`config.mk`:
```
export PLATFORM = ihp-sg13g2
export DESIGN_NAME = output_decoding
export DESIGN_NICKNAME = d
export VERILOG_FILES = /design/src/rtl/output_decoding.sv
export SDC_FILE = /design/constraint.sdc
export NUM_CORES = 1
export LEC_CHECK = 0
export ABC_CLOCK_PERIOD_IN_PS = 2860
export BUFFER_PORTS_ARGS = -buffer_cell sg13g2_buf_2
export CAP_MARGIN = 20
export CELL_PAD_IN_SITES_DETAIL_PLACEMENT = 1
export CELL_PAD_IN_SITES_GLOBAL_PLACEMENT = 1
export CORE_MARGIN = 20
export CORE_UTILIZATION = 45
export CTS_CLUSTER_DIAMETER = 60
export DETAILED_ROUTE_END_ITERATION = 10
export PLACE_DENSITY = 0.77
export SYNTH_ARGS = -nofsm -noshare
export SYNTH_HDL_FRONTEND = slang
export SYNTH_SLANG_ARGS = --single-unit
```
`constraint.sdc`:
```
create_clock -name clk -period 2.86 [get_ports clk]
set_input_delay 0.572 -clock clk [delete_from_list [all_inputs] [get_ports clk]]
set_output_delay 0.572 -clock clk [all_outputs]
set_load 0.1 [all_outputs]
```
`src/rtl/output_decoding.sv`:
```
// Nibble-serial output decoder: accumulates unsigned LUT partial products with
// 4-bit positional weights, restores the sign, and hands the product downstream.
module output_decoding #(
  parameter  int N_NIBBLES = 4,
  localparam int RES_W     = 4*N_NIBBLES+6
) (
  input  logic             clk,
  input  logic             rst,
  input  logic             in_valid,
  output logic             in_ready,
  input  logic [7:0]       in_pp,
  input  logic             in_neg,
  output logic             out_valid,
  input  logic             out_ready,
  output logic [RES_W-1:0] out_result
);

  localparam int ACC_W = RES_W-1;
  localparam int CNT_W = (N_NIBBLES > 1) ? $clog2(N_NIBBLES) : 1;
  localparam logic [CNT_W-1:0] LAST = CNT_W'(N_NIBBLES-1);

  typedef enum logic [1:0] {ACC, FIX, OUT} state_t;

  state_t             state_q, state_d;
  logic [CNT_W-1:0]   cnt_q, cnt_d;
  logic [ACC_W-1:0]   acc_q, acc_d;
  logic               neg_q, neg_d;
  logic [RES_W-1:0]   out_result_q, out_result_d;
  logic               out_valid_q, out_valid_d;

  assign in_ready   = (state_q == ACC);
  assign out_valid  = out_valid_q;
  assign out_result = out_result_q;

  always_comb begin
    state_d      = state_q;
    cnt_d        = cnt_q;
    acc_d        = acc_q;
    neg_d        = neg_q;
    out_result_d = out_result_q;
    out_valid_d  = out_valid_q;
    case (state_q)
      ACC: if (in_valid) begin
        // beat 0 loads instead of adding, so no clear cycle between operations
        if (cnt_q == '0) begin
          acc_d = ACC_W'(in_pp);
          neg_d = in_neg;
        end else begin
          acc_d = acc_q + (ACC_W'(in_pp) << {cnt_q, 2'b00});
        end
        if (cnt_q == LAST) begin
          cnt_d   = '0;
          state_d = FIX;
        end else begin
          cnt_d = cnt_q + CNT_W'(1);
        end
      end
      FIX: begin
        // two's-complement of zero wraps back to zero in RES_W bits
        out_result_d = neg_q ? (~{1'b0, acc_q} + RES_W'(1)) : {1'b0, acc_q};
        out_valid_d  = 1'b1;
        state_d      = OUT;
      end
      OUT: if (out_ready) begin
        out_valid_d = 1'b0;
        state_d     = ACC;
      end
      default: state_d = ACC;
    endcase
  end

  always_ff @(posedge clk or posedge rst) begin
    if (rst) begin
      state_q      <= ACC;
      cnt_q        <= '0;
      acc_q        <= '0;
      neg_q        <= 1'b0;
      out_result_q <= '0;
      out_valid_q  <= 1'b0;
    end else begin
      state_q      <= state_d;
      cnt_q        <= cnt_d;
      acc_q        <= acc_d;
      neg_q        <= neg_d;
      out_result_q <= out_result_d;
      out_valid_q  <= out_valid_d;
    end
  end

endmodule

```
---- Word level (Yosys, flattened, before mapping) ----
Cells that the tools add are included.
operators by class
  $add $sub $neg .......................... 3
  multiply operators ...................... 0
  divide/modulo/power cells ............... 0
  magnitude comparators ................... 0
  equal/unequal tests ..................... 6
  shifts and indexed selects .............. 1
  mux-type cells .......................... 9
  bitwise operators ....................... 1
  reductions and logical operators ........ 7
operators by type and width
  operator                                              number
  adder 22 x 1 -> 22 bit (second input constant)        1
  two-way mux 22 bit                                    1
  NOT 21 -> 22 bit                                      1
  adder 21 bit                                          1
  two-way mux 21 bit                                    1
  << shifter 8 x 4 -> 21 bit                            1
  two-way mux 2 bit                                     4
  one-hot mux 2 bit (3 select lines)                    1
  AND reduction 3 bit                                   2
  equality test 2 bit (second input constant)           2
  zero test 2 bit                                       2
  != test 2 bit (second input constant)                 2
  AND reduction 2 bit                                   2
  adder 2 x 1 -> 2 bit (second input constant)          1
  equality test 2 x 1 -> 1 bit (second input constant)  1
  != test 2 x 1 -> 1 bit (second input constant)        1
  one-hot mux 1 bit (2 select lines)                    1
  nonzero test 2 bit                                    1
  two-way mux 1 bit                                     1
storage, ports and cells
  flip-flop bits (word level) ............. 49
  bits in latches ......................... 0
  memory bits (writable) .................. 0
  memory bits (read-only) ................. 0
  bits of input ports ..................... 13
  output and inout bits ................... 24
  word-level logic and storage cells ...... 33
  memories ................................ 0

---- Longest topological paths before layout ----
Gate-level depths: netlist (run 1).
  depth after elaboration ................. 4
  mapped depth ............................ 16
  mapped depth without buffers ............ 13

---- Worst setup path after synthesis (run 1) ----
OpenSTA, ideal clock, no wires.
  path kind ............................... input to register
  from .................................... input port in_pp[4]
  to ...................................... register acc_q[19]
  arrival time ............................ 2.253 ns
  data required time ...................... 2.735 ns
  slack ................................... 0.482 ns
  stages .................................. 15
  path buffers ............................ 3
  cell sequence ........................... buf_1 > a22oi_1 > buf_4 > nand3_1 > nor4_2 > nor3_1 > nor3_2 > o21ai_1 > a221oi_1 > buf_4 > o21ai_1 > o21ai_1 > mux2_1 > a221oi_1 > o21ai_1
between the ends
  word-level cells in the longest chain between the ends .. 3
ends and longest elaborated chain
  item                        RTL line  RTL
  start: declaration          11        input logic [7:0] in_pp,
  << shifter 8 x 4 -> 21 bit  49        acc_d = acc_q + (ACC_W'(in_pp) << {cnt_q, 2'b00});
  adder 21 bit                49
  two-way mux 21 bit          45        if (cnt_q == '0) begin
  end signal: assignment      76        acc_q <= '0;
  end signal: assignment      83        acc_q <= acc_d;
  end: declaration            26        logic [ACC_W-1:0] acc_q, acc_d;
No other way between the ends.
A chain may end at the register's enable or synchronous reset.

---- Final worst setup path (run 1) ----
  from .................................... register cnt_q[1]
  to ...................................... register acc_q[19]
between the ends
  word-level cells in the longest chain between the ends .. 3
  elaborated cells between the ends (all ways) .. 4
ends and longest elaborated chain
  item                        RTL line  RTL
  start: declaration          25        logic [CNT_W-1:0] cnt_q, cnt_d;
  start signal: assignment    82        cnt_q <= cnt_d;
  << shifter 8 x 4 -> 21 bit  49
  adder 21 bit                49
  two-way mux 21 bit (*)      45
Every way passes the cells marked *; elsewhere a longest branch is shown, timed or not.

==> results.sh, run 1 <==
export IMPL_drtAntennaViolNets=0
export IMPL_cts_tree="built"
export IMPL_initial_core_util_pct=47.52
export IMPL_clk_pin_slew_worst_paths_ps=60
export IMPL_finalNetCount=516
export IMPL_fin_crit_sh_pct=92.17
export IMPL_hold_slack_ps=283.5
export IMPL_worst_ep_required_time_ps=2980
export IMPL_cp_depth=16
export IMPL_min_to="out_result[20]$_DFFE_PP0P_"
export IMPL_fin_cells=508
export IMPL_drive_gt1_share_pct=11.02
export IMPL_crit_path_max_incr_delay_ps=260
export IMPL_crit_family="compound AO/OA/AOI/OAI gates"
export IMPL_syn_instance_count=456
export IMPL_drt_iter0_drc=166
export IMPL_slew_viol_final=0
export IMPL_antenna_found_initial=0
export IMPL_hp_class="register to register"
export IMPL_path_buf_inv=3
export IMPL_yosysSeqAreaShare_pct=37.58
export IMPL_max_cap_viol_count=0
export IMPL_metal4_usage_pct=0
export IMPL_place_inst=492
export IMPL_tap_cells=0
export IMPL_syn_to_final_growth_pct=6.617
export IMPL_synth_seq_cells=49
export IMPL_r2r_cells=16
export IMPL_finalSetupViolCount=0
export IMPL_grt_max_degree=9
export IMPL_cts_buffers=9
export IMPL_max_vdd_ir_drop_mv=8.362
export IMPL_crit_fanout=8
export IMPL_first_pass_iters=4
export IMPL_status="finished, final reports clean"
export IMPL_fmax_mhz=379.4
export IMPL_viasPerCell=6.431
export IMPL_antennaDiodeCount=0
export IMPL_fin_setup_tns_ps=0
export IMPL_vias=3267
export IMPL_clock_sinks=49
export IMPL_drc=0
export IMPL_rsz0062_at_grt="no"
export IMPL_period_needed_ps=2636
export IMPL_cts_path_max_buffers=2
export IMPL_nFillCells=981
export IMPL_critical_path_class="register to register"
export IMPL_min_from="out_result[20]$_DFFE_PP0P_"
export IMPL_dp_hpwl_mm=11.00
export IMPL_worst_pin_slew_ps=349.0
export IMPL_die_x_um=159.2
export IMPL_placed_area_mm2=0.006643
export IMPL_grt_pass1_wl_mm=21.98
export IMPL_port_buffers=36
export IMPL_power_leakage_nw=391.7
export IMPL_min_path_cells=2
export IMPL_hold_viol_final=0
export IMPL_ys_top_cells_by_area="dfrbpq_1, o21ai_1, nand2_1"
export IMPL_rows=30
export IMPL_relSlewSlack_pct=86.08
export IMPL_dieArea_mm2=0.02533
export IMPL_syn_area_mm2=0.006389
export IMPL_r2r_slack_ps=220
export IMPL_finalPower_mw=3.996
export IMPL_post_cts_setup_buffers=0
export IMPL_synth_cell_types=34
export IMPL_ctsResizeCount=0
export IMPL_yosysTopAreaCell="dfrbpq_1"
export IMPL_io_pins=37
export IMPL_routabilityCongestion=0.4980
export IMPL_cts_hold_buf=0
export IMPL_totalWireLength_mm=13.79
export IMPL_clock_latency_ps=240
export IMPL_power_density_mw_per_mm2=586.7
export IMPL_htreeDepth=3
export IMPL_synth_most_common_cell="o21ai_1"
export IMPL_use_metal3_pct=12.04
export IMPL_fp_coreArea_mm2=0.01344
export IMPL_synth_area_per_cell_um2=14.01
export IMPL_worstReg2RegEnd="acc_q[19]$_DFFE_PP0P_"
export IMPL_top_usage_layer="Metal2"
export IMPL_synth_commonest_cells="o21ai_1, nand2_1, dfrbpq_1"
export IMPL_crit_path_top_delay_cell="dfrbpq_1"
export IMPL_ys_flop_type="dfrbpq_1"
export IMPL_reg2reg_from="cnt_q[1]$_DFFE_PP0P_"
export IMPL_fin_area_mm2=0.006811
export IMPL_synth_fp_nets=469
export IMPL_path_cells="buf_1 > nor2b_1 > a22oi_1 > buf_1 > nand4_1 > nand4_1 > nor3_1 > nor3_2 > o21ai_1 > a221oi_1 > buf_1 > o21ai_1 > o21ai_1 > mux2_1 > a221oi_1 > o21ai_1"
export IMPL_grtUsagemetal2_pct=18.31
export IMPL_grt_pass1_vias=3419
export IMPL_die_h_um=159.2
export IMPL_cp_start_kind="register"
export IMPL_arrival_ps=2760
export IMPL_wl_per_cell_um=27.15
export IMPL_synth_yosys_warnings=1
export IMPL_path_common_cell="o21ai_1"
export IMPL_grt_overflow=0
export IMPL_drv_fanout=0
export IMPL_synth_top_area_share_pct=37.58
export IMPL_root_buffer="buf_4"
export IMPL_worst_clock_skew_ps=7.069
export IMPL_grt_use_total_pct=7.409
export IMPL_crit_path_end_kind="register"
[flip-flops by register name (all words and copies together), names as in the netlist]
name,cells
out_result,22
acc_q,21
cnt_q,2
state_q,2
neg_q,1
out_valid,1
[per-layer routing]
metal | wire [um] | share of wire (%) | vias to the layer above
Metal1 | - | - | 1700
Metal2 | 7101 | 51 | 1509
Metal3 | 6313 | 46 | 56
Metal4 | 355 | 2.6 | 2
Metal5 | 22 | 0.16 | -
[worst max path at each step]
stage	startpoint	to	slack [ps]
floorplan	in_pp[4]	acc_q[19]$_DFFE_PP0P_	480
global placement	in_pp[7]	acc_q[19]$_DFFE_PP0P_	130
finish	cnt_q[1]$_DFFE_PP0P_	acc_q[19]$_DFFE_PP0P_	220
global route	cnt_q[1]$_DFFE_PP0P_	acc_q[19]$_DFFE_PP0P_	70
CTS	cnt_q[1]$_DFFE_PP0P_	acc_q[19]$_DFFE_PP0P_	290
detailed placement	in_pp[7]	acc_q[19]$_DFFE_PP0P_	100
[through the flow]
stage / worst slack [ps] / utilization [%]
floorplan: 482.2 / -
global placement: 131.6 / 49.41
detailed placement: 95.11 / 49.41
CTS: 286.2 / 50.66
global route: 68.86 / 50.66
finish: 223.9 / 50.66
[kinds of logic after synthesis]
family	Yosys count	share of synthesized area, %
AOI/OAI and AO/OA	128	19.93
xor gates and xnor gates	32	7.271
buffers and inverters	63	7.470
DFF	49	37.58
muxes	15	4.289
and+or+nand+nor	169	23.46
[area by class of cell]
class,instances,area [um^2],share of cell area [%]
Sequential cell,49,2400,35.24
Clock inverter,7,38.10,0.5594
Multi-Input combinational cell,344,3511,51.54
Timing Repair Buffer,70,573.4,8.418
Inverter,29,157.9,2.318
Clock buffer,9,130.6,1.918
[tightest hold or removal path: stages, from the launching register on]
cell and delay [ps]:
dfrbpq_1 180, nand2_1 30, o21ai_1 40
[cells in the final DEF (no fill, tap or decap), drive strengths merged, types with 8 or more instances in the layout]
master / Yosys / routed
nor3: 12 / 12
a21o: 8 / 8
inv: 29 / 36
xnor2: 24 / 24
nand3: 15 / 15
a22oi: 16 / 16
and2: 13 / 13
xor2: 8 / 8
buf: 34 / 79
mux2: 15 / 15
nand2b: 8 / 8
nor2: 29 / 29
o21ai: 69 / 69
dfrbpq: 49 / 49
nand2: 60 / 60
a221oi: 10 / 10
a21oi: 25 / 25
[where the power goes]
| group | internal (mW) | switching [mW] |
|---|---|---|
| Sequential | 1.36 | 0.190 |
| Clock | 0.124 | 0.174 |
| Combinational | 0.691 | 1.46 |
No activity file was read; power rests on OpenSTA's default activity.
==> inputs of run 2 (changes only) <==
--- a/config.mk
+++ b/config.mk
@@ -11,10 +11,10 @@
 export CELL_PAD_IN_SITES_DETAIL_PLACEMENT = 1
 export CELL_PAD_IN_SITES_GLOBAL_PLACEMENT = 1
 export CORE_MARGIN = 20
-export CORE_UTILIZATION = 45
+export CORE_UTILIZATION = 47
 export CTS_CLUSTER_DIAMETER = 60
 export DETAILED_ROUTE_END_ITERATION = 10
-export PLACE_DENSITY = 0.77
+export PLACE_DENSITY = 0.8
 export SYNTH_ARGS = -nofsm -noshare
 export SYNTH_HDL_FRONTEND = slang
 export SYNTH_SLANG_ARGS = --single-unit
==> results.sh, run 2 (synthesis gave the netlist of run 1 again) <==
export IMPL_hold_viol_final=0
export IMPL_min_from="out_result[6]$_DFFE_PP0P_"
export IMPL_clock_sinks=49
export IMPL_antenna_found_initial=0
export IMPL_drt_metal2_wl_mm=7.061
export IMPL_setup_slack_ps=230.6
export IMPL_pre_cts_slack_ps=37.56
export IMPL_layout_commonest_cell="o21ai_1"
export IMPL_min_path_cells=2
export IMPL_min_to="out_result[6]$_DFFE_PP0P_"
export IMPL_cts_hold_buf=0
export IMPL_final_cell_mix="o21ai_1, nand2_1, dfrbpq_1, inv_1, buf_2"
export IMPL_cts_path_max_buffers=2
export IMPL_nFillCells=980
export IMPL_dp_hpwl_mm=11.27
export IMPL_largest_register_ffs=22
export IMPL_root_buffer="buf_4"
export IMPL_r2r_slack_ps=230
export IMPL_finalNetCount=516
export IMPL_viasPerCell=6.628
export IMPL_grt_pass1_wl_mm=22.19
export IMPL_worstReg2RegEnd="acc_q[19]$_DFFE_PP0P_"
export IMPL_antennaDiodeCount=0
export IMPL_max_cap_viol_count=0
export IMPL_io_pins=37
export IMPL_tap_cells=0
export IMPL_clk_pin_slew_worst_paths_ps=60
export IMPL_totalWireLength_mm=13.87
export IMPL_path_common_cell="o21ai_1"
export IMPL_drtAntennaViolNets=0
export IMPL_cts_buffers=9
export IMPL_cp_start_kind="register"
export IMPL_critPathLaunch="cnt_q[0]$_DFFE_PP0P_"
export IMPL_drv_fanout=0
export IMPL_cts_tree="built"
export IMPL_hp_class="register to register"
export IMPL_die_h_um=156.6
export IMPL_clock_latency_ps=250
export IMPL_finalSetupViolCount=0
export IMPL_dieArea_mm2=0.02452
export IMPL_routabilityCongestion=0.4680
export IMPL_port_buffers=36
export IMPL_power_density_mw_per_mm2=587.2
export IMPL_path_buf_inv=2
export IMPL_first_pass_iters=4
export IMPL_crit_fanout=8
export IMPL_initial_core_util_pct=48.50
export IMPL_finalCoreUtilization_pct=51.71
export IMPL_finalPower_mw=4.000
export IMPL_crit_family="simple AND/OR/NAND/NOR gates"
export IMPL_worst_pin_slew_ps=315.2
export IMPL_syn_to_final_growth_pct=6.617
export IMPL_ctsResizeCount=0
export IMPL_rows=30
export IMPL_crit_path_top_delay_cell="mux2_1"
export IMPL_drc=0
export IMPL_period_needed_ps=2629
export IMPL_fp_coreArea_mm2=0.01317
export IMPL_wl_per_cell_um=27.31
export IMPL_fmax_mhz=380.3
export IMPL_drt_iter0_drc=172
export IMPL_r2r_cells=15
export IMPL_relSlewSlack_pct=87.43
export IMPL_status="finished, final reports clean"
export IMPL_slew_viol_final=0
export IMPL_grt_pass1_vias=3484
export IMPL_drive_gt1_share_pct=11.02
export IMPL_max_vdd_ir_drop_mv=5.679
export IMPL_cp_depth=15
export IMPL_crit_path_end_kind="register"
export IMPL_vias=3367
export IMPL_grt_use_total_pct=7.906
export IMPL_die_x_um=156.6
export IMPL_fin_crit_sh_pct=91.94
export IMPL_rsz0062_at_grt="no"
export IMPL_worst_ep_required_time_ps=2980
export IMPL_path_cells="buf_1 > mux2_1 > nand3_1 > nand3_1 > nor4_2 > nor3_1 > nor3_2 > o21ai_1 > a221oi_1 > buf_1 > o21ai_1 > o21ai_1 > mux2_1 > a221oi_1 > o21ai_1"
export IMPL_wl_metal3_mm=6.298
export IMPL_reg2reg_from="cnt_q[0]$_DFFE_PP0P_"
export IMPL_dr_max_layer_used="Metal5"
export IMPL_htreeDepth=3
export IMPL_worst_clock_skew_ps=10.86
export IMPL_power_leakage_nw=371.5
export IMPL_arrival_ps=2750
export IMPL_wl_metal4_um=480
export IMPL_critical_path_class="register to register"
export IMPL_grt_max_degree=9
export IMPL_crit_path_max_incr_delay_ps=250
export IMPL_post_cts_setup_buffers=0
export IMPL_grt_overflow=0
export IMPL_fin_setup_tns_ps=0
-- run 2: cell counts in the layout (fill, tap and decap cells not counted) --
Identical to the previous run, type by type.
-- run 2: per-stage QoR --
step	area [um^2]	hold slack, ps	std cells
after floorplan	6389	271.4	456
after global placement	6643	270.1	492
after detailed placement	6643	277.0	492
after CTS	6811	290.2	508
after global routing	6811	305.7	508
final	6811	285.0	508
-- run 2: worst max-delay path by stage --
stage,slack [ps],end
after global routing,50,acc_q[19]$_DFFE_PP0P_
final,230,acc_q[19]$_DFFE_PP0P_
after floorplan,480,acc_q[19]$_DFFE_PP0P_
after global placement,200,acc_q[19]$_DFFE_PP0P_
after detailed placement,40,acc_q[19]$_DFFE_PP0P_
after CTS,270,acc_q[19]$_DFFE_PP0P_
-- run 2: worst min-delay path: cells and delay by family (launching register included) --
kind / cells / cell delay (ps)
flops: 1 / 180
compound gates: 1 / 40
simple gates: 1 / 40
-- run 2: layer usage --
| layer | vias to the layer above | track usage [%] |
|---|---|---|
| Metal1 | 1705 | - |
| Metal2 | 1580 | 19.53 |
| Metal3 | 79 | 12.77 |
| Metal4 | 3 | 0.1135 |
| Metal5 | - | 0 |
-- run 2: area by class of cell --
cell class	count	area (um^2)	share of cell area [%]
clock inverters	7	38.10	0.5594
multi-input cells	344	3511	51.54
clock buffers	9	130.6	1.918
flip-flops and latches	49	2400	35.24
inverters	29	157.9	2.318
repair buffers	70	573.4	8.418
-- run 2: where the power goes --
group          total, mW  internal (mW)  switching [mW]
Clock              0.290          0.124           0.166
Sequential          1.54           1.36           0.182
Combinational       2.17          0.692            1.48
==> inputs of run 3 (changes only) <==
--- a/config.mk
+++ b/config.mk
@@ -15,6 +15,7 @@
 export CTS_CLUSTER_DIAMETER = 60
 export DETAILED_ROUTE_END_ITERATION = 10
 export PLACE_DENSITY = 0.8
+export RECOVER_POWER = 50
 export SYNTH_ARGS = -nofsm -noshare
 export SYNTH_HDL_FRONTEND = slang
 export SYNTH_SLANG_ARGS = --single-unit
==> results.sh, run 3 (synthesis gave the netlist of run 1 again) <==
export IMPL_viasPerCell=6.636
export IMPL_totalWireLength_mm=13.85
export IMPL_max_vdd_ir_drop_mv=4.275
export IMPL_htreeDepth=3
export IMPL_cts_buffers=9
export IMPL_drt_iter0_drc=190
export IMPL_tap_cells=0
export IMPL_antennaDiodeCount=0
export IMPL_crit_family="simple AND/OR/NAND/NOR gates"
export IMPL_die_h_um=156.6
export IMPL_drtAntennaViolNets=0
export IMPL_pwr_share_seq_pct=38.7
export IMPL_grt_overflow=0
export IMPL_largest_register_ffs=22
export IMPL_drive_gt1_share_pct=8.268
export IMPL_wl_metal3_mm=6.196
export IMPL_reg2reg_from="cnt_q[0]$_DFFE_PP0P_"
export IMPL_cts_path_max_buffers=2
export IMPL_place_inst=492
export IMPL_multi_input_area_mm2=0.003511
export IMPL_r2r_slack_ps=230
export IMPL_wl_per_cell_um=27.27
export IMPL_power_density_mw_per_mm2=586.7
export IMPL_internal_power_mw=2.156
export IMPL_routabilityCongestion=0.4680
export IMPL_clk_pin_slew_worst_paths_ps=60
export IMPL_p_comb_share_pct=54.0
export IMPL_worst_clock_skew_ps=11.43
export IMPL_placed_area_mm2=0.006643
export IMPL_period_needed_ps=2626
export IMPL_nFillCells=986
export IMPL_crit_path_end_kind="register"
export IMPL_slew_viol_final=0
export IMPL_initial_core_util_pct=48.50
export IMPL_syn_to_final_growth_pct=6.220
export IMPL_min_path_cells=2
export IMPL_min_to="out_result[6]$_DFFE_PP0P_"
export IMPL_die_x_um=156.6
export IMPL_hold_viol_final=0
export IMPL_finalSetupViolCount=0
export IMPL_finalNetCount=516
export IMPL_post_cts_setup_buffers=0
export IMPL_worst_ep_required_time_ps=2980
export IMPL_hp_class="register to register"
export IMPL_max_cap_viol_count=0
export IMPL_grt_pass1_wl_mm=22.19
export IMPL_path_common_cell="o21ai_1"
export IMPL_hold_slack_ps=284.0
export IMPL_fin_crit_sh_pct=91.82
export IMPL_cts_tree="built"
export IMPL_relSlewSlack_pct=83.20
export IMPL_pre_cts_slack_ps=37.56
export IMPL_io_pins=37
export IMPL_port_buffers=36
export IMPL_vias=3371
export IMPL_fin_cells=508
export IMPL_crit_fanout=8
export IMPL_worst_pin_slew_ps=421.3
export IMPL_root_buffer="buf_4"
export IMPL_grt_max_degree=9
export IMPL_drt_metal2_wl_mm=7.047
export IMPL_critical_path_class="register to register"
export IMPL_arrival_ps=2750
export IMPL_path_cells="buf_1 > mux2_1 > nand3_1 > nand3_1 > nor4_2 > nor3_1 > nor3_2 > o21ai_1 > a221oi_1 > buf_1 > o21ai_1 > o21ai_1 > mux2_1 > a221oi_1 > o21ai_1"
export IMPL_drc=0
export IMPL_crit_path_max_incr_delay_ps=250
export IMPL_wl_metal4_um=543
export IMPL_seq_area_mm2=0.002400
export IMPL_clock_sinks=49
export IMPL_fp_coreArea_mm2=0.01317
export IMPL_cp_start_kind="register"
export IMPL_fin_setup_tns_ps=0
export IMPL_rsz0062_at_grt="no"
export IMPL_p_sw_share_pct=45.83
export IMPL_status="finished, final reports clean"
export IMPL_clkPwrFrac_pct=7.3
export IMPL_final_cell_mix="o21ai_1, nand2_1, dfrbpq_1, buf_1, inv_1"
export IMPL_grt_pass1_vias=3484
export IMPL_setup_slack_ps=233.8
export IMPL_rows=30
export IMPL_r2r_cells=15
export IMPL_min_from="out_result[6]$_DFFE_PP0P_"
export IMPL_dieArea_mm2=0.02452
export IMPL_first_pass_iters=4
export IMPL_fin_area_mm2=0.006786
export IMPL_power_leakage_nw=371.6
export IMPL_cts_hold_buf=0
export IMPL_drv_fanout=0
export IMPL_fmax_mhz=380.8
export IMPL_layout_commonest_cell="o21ai_1"
export IMPL_crit_path_top_delay_cell="mux2_1"
export IMPL_worstReg2RegEnd="acc_q[19]$_DFFE_PP0P_"
export IMPL_p_switching_mw=1.825
export IMPL_path_buf_inv=2
export IMPL_ctsResizeCount=0
export IMPL_clock_latency_ps=240
export IMPL_grt_use_total_pct=7.906
export IMPL_antenna_found_initial=0
export IMPL_dp_hpwl_mm=11.27
[run 3: cell count changes in the layout (fill, tap and decap cells not counted)]
cell | before | now
buf_1 | 34 | 48
buf_2 | 36 | 22
[run 3: power groups by stage]
stage | Sequential, mW | Combinational [mW] | Clock, mW
floorplan | 1.94 | 1.34 | 0
global placement | 1.54 | 2.10 | 0
detailed placement | 1.56 | 2.16 | 0
CTS | 1.54 | 2.16 | 0.299
global route | 1.57 | 2.34 | 0.320
finish | 1.54 | 2.15 | 0.290
[run 3: area by class of cell]
cell class	count	share of cell area, %
clock inverters	7	0.5615
flip-flops and latches	49	35.37
multi-input cells	344	51.74
clock buffers	9	1.925
inverters	29	2.326
repair buffers	70	8.075
[run 3: worst max path at each step]
stage	cells past startpoint	to	slack, ps	startpoint
final	15	acc_q[19]$_DFFE_PP0P_	230	cnt_q[0]$_DFFE_PP0P_
after CTS	15	acc_q[19]$_DFFE_PP0P_	270	cnt_q[0]$_DFFE_PP0P_
after floorplan	15	acc_q[19]$_DFFE_PP0P_	480	in_pp[4]
after detailed placement	14	acc_q[19]$_DFFE_PP0P_	40	in_pp[0]
after global routing	15	acc_q[19]$_DFFE_PP0P_	50	cnt_q[0]$_DFFE_PP0P_
after global placement	15	acc_q[19]$_DFFE_PP0P_	200	in_pp[7]
[run 3: stage by stage]
stage / util [%] / total power, mW
floorplan: - / 3.273
global placement: 50.43 / 3.639
detailed placement: 50.43 / 3.716
CTS: 51.71 / 4.007
global route: 51.52 / 4.230
finish: 51.52 / 3.981
[run 3: per-layer routing]
layer	GRT usage [%]	vias up	part of all wire (%)
Metal2	19.53	1574	51
Metal3	12.77	85	45
Metal5	0	-	0.47
Metal1	-	1707	-
Metal4	0.1135	5	3.9
[run 3: worst reg2reg max path: cells and delay by family, from the launching register on]
family	cells	stage delay, ps
DFF	1	220
muxes	2	440
buffers and inverters	2	380
AOI/OAI and AO/OA	6	720
and+or+nand+nor	5	750
